--- src/rtl/kd_tree_pkg.sv ---
// Shared definitions for the kd-tree node command interface and the root center loader.
package kd_tree_pkg;

    localparam int unsigned COMMAND_SIZE = 5;
    localparam int unsigned DATA_SIZE    = 24;

    localparam logic [COMMAND_SIZE-1:0] CmdNop            = 5'b00000;
    localparam logic [COMMAND_SIZE-1:0] CmdRst            = 5'b11111;
    localparam logic [COMMAND_SIZE-1:0] CmdRstDone        = 5'b11110;
    localparam logic [COMMAND_SIZE-1:0] CmdCenterFill     = 5'b00001;
    localparam logic [COMMAND_SIZE-1:0] CmdCenterFillDone = 5'b00101;
    localparam logic [COMMAND_SIZE-1:0] CmdBusy           = 5'b01000;
    // Part of the node command set; the loader never issues or expects it.
    localparam logic [COMMAND_SIZE-1:0] CmdDne            = 5'b00010;

    typedef enum logic [2:0] {
        StIdle,
        StRstIssue,
        StFill,
        StWaitFill,
        StDone,
        StError
    } loader_state_e;

endpackage

--- src/rtl/kd_tree_timeout_timer.sv ---
// Cycle counter that flags expiry on the TIMEOUT_CYCLES-th enabled cycle after a clear.
module kd_tree_timeout_timer #(
    parameter int unsigned TIMEOUT_CYCLES = 1024,
    localparam int unsigned TW = (TIMEOUT_CYCLES > 0) ? $clog2(TIMEOUT_CYCLES + 1) : 1
) (
    input  logic clk,
    input  logic reset,
    input  logic clear,
    input  logic enable,
    output logic expired
);

    localparam logic [TW-1:0] LastCount = TW'((TIMEOUT_CYCLES > 0) ? TIMEOUT_CYCLES - 1 : 0);

    logic [TW-1:0] count_q, count_d;

    // A zero timeout never expires.
    assign expired = (TIMEOUT_CYCLES != 0) && enable && (count_q == LastCount);

    always_comb begin
        count_d = count_q;
        if (clear) begin
            count_d = '0;
        end else if (enable && !expired) begin
            count_d = count_q + 1'b1;
        end
    end

    always_ff @(posedge clk or posedge reset) begin
        if (reset) begin
            count_q <= '0;
        end else begin
            count_q <= count_d;
        end
    end

endmodule

--- src/rtl/kd_tree_center_loader.sv ---
// Sequences the kd-tree root through reset, a NUM_CENTERS center fill from a valid/ready
// source, and the fill-done handshake; reports done, or error if the root stops answering.
module kd_tree_center_loader
    import kd_tree_pkg::*;
#(
    parameter int unsigned NUM_CENTERS    = 10,
    parameter int unsigned TIMEOUT_CYCLES = 1024,
    localparam int unsigned CntW = $clog2(NUM_CENTERS + 1)
) (
    input  logic                    clk,
    input  logic                    reset,
    input  logic                    start,
    input  logic                    center_valid,
    input  logic [DATA_SIZE-1:0]    center_data,
    output logic                    center_ready,
    input  logic [COMMAND_SIZE-1:0] command_from_root,
    output logic [COMMAND_SIZE-1:0] command_to_root,
    output logic [DATA_SIZE-1:0]    data_to_root,
    output logic                    busy,
    output logic                    done,
    output logic                    error,
    output logic [CntW-1:0]         centers_sent
);

    loader_state_e           state_q, state_d;
    logic [COMMAND_SIZE-1:0] cmd_q, cmd_d;
    logic [DATA_SIZE-1:0]    data_q, data_d;
    logic [CntW-1:0]         sent_q, sent_d;
    logic                    handshake;
    logic                    timer_en, timer_clear, timer_expired;

    assign center_ready = (state_q == StFill) && (command_from_root != CmdBusy)
                          && (sent_q < CntW'(NUM_CENTERS));
    assign handshake    = center_valid && center_ready;

    // Timer restarts on every state change and only runs while waiting on the root.
    assign timer_en    = (state_q == StRstIssue) || (state_q == StWaitFill);
    assign timer_clear = (state_d != state_q) || !timer_en;

    kd_tree_timeout_timer #(
        .TIMEOUT_CYCLES(TIMEOUT_CYCLES)
    ) u_timer (
        .clk    (clk),
        .reset  (reset),
        .clear  (timer_clear),
        .enable (timer_en),
        .expired(timer_expired)
    );

    always_comb begin
        state_d = state_q;
        sent_d  = sent_q;
        unique case (state_q)
            StIdle, StDone, StError: begin
                if (start) begin
                    state_d = StRstIssue;
                    sent_d  = '0;
                end
            end
            // A response on the expiry cycle takes priority over the timeout.
            StRstIssue: begin
                if (command_from_root == CmdRstDone) begin
                    state_d = StFill;
                end else if (timer_expired) begin
                    state_d = StError;
                end
            end
            StFill: begin
                if (handshake) begin
                    sent_d = sent_q + 1'b1;
                    if (sent_q == CntW'(NUM_CENTERS - 1)) begin
                        state_d = StWaitFill;
                    end
                end
            end
            StWaitFill: begin
                if (command_from_root == CmdCenterFillDone) begin
                    state_d = StDone;
                end else if (timer_expired) begin
                    state_d = StError;
                end
            end
            default: state_d = StIdle;
        endcase
    end

    // Output stage is registered: commands reflect the state being entered.
    always_comb begin
        cmd_d  = (state_d == StRstIssue) ? CmdRst : CmdNop;
        data_d = data_q;
        if (handshake) begin
            cmd_d  = CmdCenterFill;
            data_d = center_data;
        end
    end

    always_ff @(posedge clk or posedge reset) begin
        if (reset) begin
            state_q <= StIdle;
            cmd_q   <= CmdNop;
            data_q  <= '0;
            sent_q  <= '0;
        end else begin
            state_q <= state_d;
            cmd_q   <= cmd_d;
            data_q  <= data_d;
            sent_q  <= sent_d;
        end
    end

    assign command_to_root = cmd_q;
    assign data_to_root    = data_q;
    assign centers_sent    = sent_q;
    assign busy  = (state_q == StRstIssue) || (state_q == StFill) || (state_q == StWaitFill);
    assign done  = (state_q == StDone);
    assign error = (state_q == StError);

endmodule

--- config.mk ---
export PLATFORM = ihp-sg13g2
export DESIGN_NAME = kd_tree_center_loader
export DESIGN_NICKNAME = d
export VERILOG_FILES = /design/src/rtl/kd_tree_pkg.sv /design/src/rtl/kd_tree_timeout_timer.sv /design/src/rtl/kd_tree_center_loader.sv
export SDC_FILE = /design/constraint.sdc
export NUM_CORES = 1
export LEC_CHECK = 0
export BUFFER_PORTS_ARGS = -buffer_cell sg13g2_buf_4
export CORE_MARGIN = 25
export CORE_UTILIZATION = 48
export CTS_BUF_LIST = sg13g2_buf_8
export CTS_CLUSTER_SIZE = 5
export DETAILED_ROUTE_END_ITERATION = 8
export PLACE_DENSITY = 0.82
export SKIP_CTS_REPAIR_TIMING = 1
export SLEW_MARGIN = 10
export SYNTH_ARGS = -nofsm -noshare
export SYNTH_HDL_FRONTEND = slang
export SYNTH_HIERARCHICAL = 1
export SYNTH_SLANG_ARGS = --single-unit
--- constraint.sdc ---
create_clock -name clk -period 1.65 [get_ports clk]
set_input_delay 0 -clock clk [delete_from_list [all_inputs] [get_ports clk]]
set_output_delay 0 -clock clk [all_outputs]
set_load 0.02 [all_outputs]
==> out/results.txt <==
routed vias/inst = 5.739
Slew Viols, Final = 0
Hold Crit Start = center_data[12]
syn avg cell area = 19.93 um2
register area = 2156 um2
worst reg-to-reg path cell count = 11
WL Metal3 = 3.114 mm
DIE HEIGHT = 139.3 um
post-synthesis mux area share = 0.1318
Routed WL per cell = 26.62 um
max-fanout violation count = 0
total CTS buffers = 9
status = finished clean
row cnt = 23
Overflow after GRT = 0
Critical Path AT = 1.49 ns
post-route setup TNS = 0 ns
Final Hold Vio Count = 0
Final Cycle Share = 0.8779
r2r startpoint = state_q[0]
CTS tree = built
Simple-Gate Fraction of Synth Area = 0.1750
DR vias = 1670
Crit Path Max Fanout = 4
type of origin of the critical path = flop
Synth-to-Final Area Change = 33.52%
post-synth top area share = 0.5633
compound-gate portion of the synthesized area = 0.07442
CTS sink cnt = 44
Multi-input gate area = 1459 um2
post-detail-place hpwl = 6.501 mm
Max Buffers Root-to-Sink = 2
clk root buf = buf_8
cells along the critical path = nor2b_1 > nand3_1 > nor2_1 > and2_1 > inv_1 > o21ai_1 > a221oi_1 > nand3_1 > buf_2 > buf_1 > nor3_1
antenna violations before repair = 0
DRT Pass-1 Iters = 4
XOR/XNOR share of the synthesized area = 0
skew final = 0.001870 ns
fillers = 372
largest net degree at the start of global routing = 9
Cell Count, Final, Fillers Out = 291
Skew-Pair Late Insertion Delay = 0.17 ns
routed wl Metal4 = 58 um
share of cells above drive strength 1 = 0.3230
Clk pin slew, worst setup/hold paths = 0.03 ns
Syn. warnings = 4
Core Area = 7720 um2
Reg2Reg Setup Slack = 0.20 ns
Top cell by count, worst path = nand3_1
Slew @ Worst Pin = 0.2864 ns
Pwr Total = 4.175 mW
RSZ-0062 raised after global routing = no
worst hold path stage count = 2
HP Class = in2reg
Final Wtd Congestion = 0.5354
CP max stage delay = 0.22 ns
Post-Route WL = 7.747 mm
DRC = 0
antenna cell count = 0
Seq cells post-synth = 44
Area after DPL = 4837 um2
worst r2r dst = u_timer/count_q[8]
post-route antenna net violation count = 0
Metal2 wire length = 4.574 mm
CP max-delay cell = a221oi_1
Leak Pwr = 203.9 nW
sequential share of the synthesized area = 0.5633
Mapped Cells = 192
top routing layer used = Metal4
final net count = 322
Peak Freq = 690.3 MHz
# port buffers = 69
Power Dens Cells = 817.1 nW/um2
vias in the first global route = 1805
CP required = 1.69 ns
Starting Density = 0.4957
crit end category = flop
die width = 139.3 um
final instance area = 5109 um2
final hold slack = 0.02227 ns
Synth area leaders = dfrbpq_1 56%, mux2_1 9.0%, mux2_2 4.2%
drt first-iter violations = 91
largest family of logic cells by synthesized area = simple AND/OR/NAND/NOR gates
# IOs = 70
# Taps = 0
largest area contributor in the netlist = dfrbpq_1
die area = 19400 um2
final setup violating endpoints = 0
Max-slew headroom = 0.8858
first-pass GRT wire length = 12.04 mm
final worst path period need = 1.449 ns
Max Cap Viol = 0
hold endpoint = data_to_root[12]
H-Tree Depth = 3
Crit Path Class = reg2reg
maximum vdd drop = 6763 uV
syn nets = 225
post-placement cell count = 273
GR Util All Layers = 0.05591
Cell Area, Synth = 3827 um2
Cell variety after synth = 29
## critical path: cells and delay by family (launching register included)
family,cells,cell delay (ns)
buf+inv,3,0.27
simple gates,6,0.62
compound gates,2,0.27
flops,1,0.17
## final cells by class
cell class,count,area share
multi-input combinational,127,0.2855
sequential,44,0.4219
timing repair buffer,94,0.2319
inverter,13,0.01491
clock buffer,9,0.04155
clock inverter,4,0.004261
## cell usage in the layout (no fill, tap or decap), types with 8 or more instances in the layout
cell type   n
a21oi_1    11
buf_1      24
buf_4      69
buf_8       9
dfrbpq_1   44
inv_1      16
mux2_1     19
mux2_2      8
nand3_1     8
nor2_1     17
nor3_1     10
o21ai_1    12
## logic make-up (layout without fill, tap and decap cells)
group,count (synthesis),in the layout
and+or+nand+nor,71,71
DFF,44,44
AOI/OAI and AO/OA,29,29
muxes,27,27
buffers and inverters,21,120
## report_power, final
| part | internal (mW) | switching, mW |
|---|---|---|
| sequential | 1.98 | 0.166 |
| clock | 0.408 | 0.265 |
| combinational | 0.731 | 0.624 |
| total | 3.12 | 1.06 |
## Yosys cell counts
cell      count
and2_1        5
nand2_1       5
a221oi_1      3
dfrbpq_1     44
nand2b_1      5
nor3_2        3
nor2b_1       5
buf_16        1
or2_2         2
nor2_1       17
inv_4         1
nand4_1       1
or2_1         1
buf_4         1
nand3_1       8
inv_1        12
buf_1         4
a22oi_1       3
a21oi_1      11
buf_8         2
and3_1        4
or3_2         1
or3_1         1
o21ai_1      12
nand3b_1      1
mux2_2        8
mux2_1       19
and4_1        2
nor3_1       10
## flip-flops by register name (all words and copies together) (netlist names)
signal / cells
centers_sent: 4
command_to_root: 2
data_to_root: 24
state_q: 3
u_timer/count_q: 11
## stage by stage
stage               utilization  setup slack (ns)
finish                   0.6618            0.2014
global route             0.6618           0.01284
CTS                      0.6569           0.08175
detailed placement       0.6266           0.06833
global placement         0.6266            0.1925
floorplan                     -           0.04356
## layer usage
layer   vias up  global-route usage
Metal2      752              0.1519
Metal4        0                   0
Metal5        -                   0
Metal1      906                   -
Metal3       12             0.08017
## worst max-delay path by stage
stage / start / end / slack [ns] / cells after the start
after floorplan: state_q[0] / u_timer/count_q[0] / 0.04 / 12
after global placement: u_timer/count_q[10] / u_timer/count_q[0] / 0.19 / 10
after detailed placement: u_timer/count_q[10] / u_timer/count_q[0] / 0.07 / 10
after CTS: u_timer/count_q[10] / u_timer/count_q[0] / 0.08 / 10
after global routing: state_q[0] / u_timer/count_q[6] / 0.01 / 11
final: state_q[0] / u_timer/count_q[8] / 0.20 / 11
Note: power is estimated with default switching activity, not from simulation.
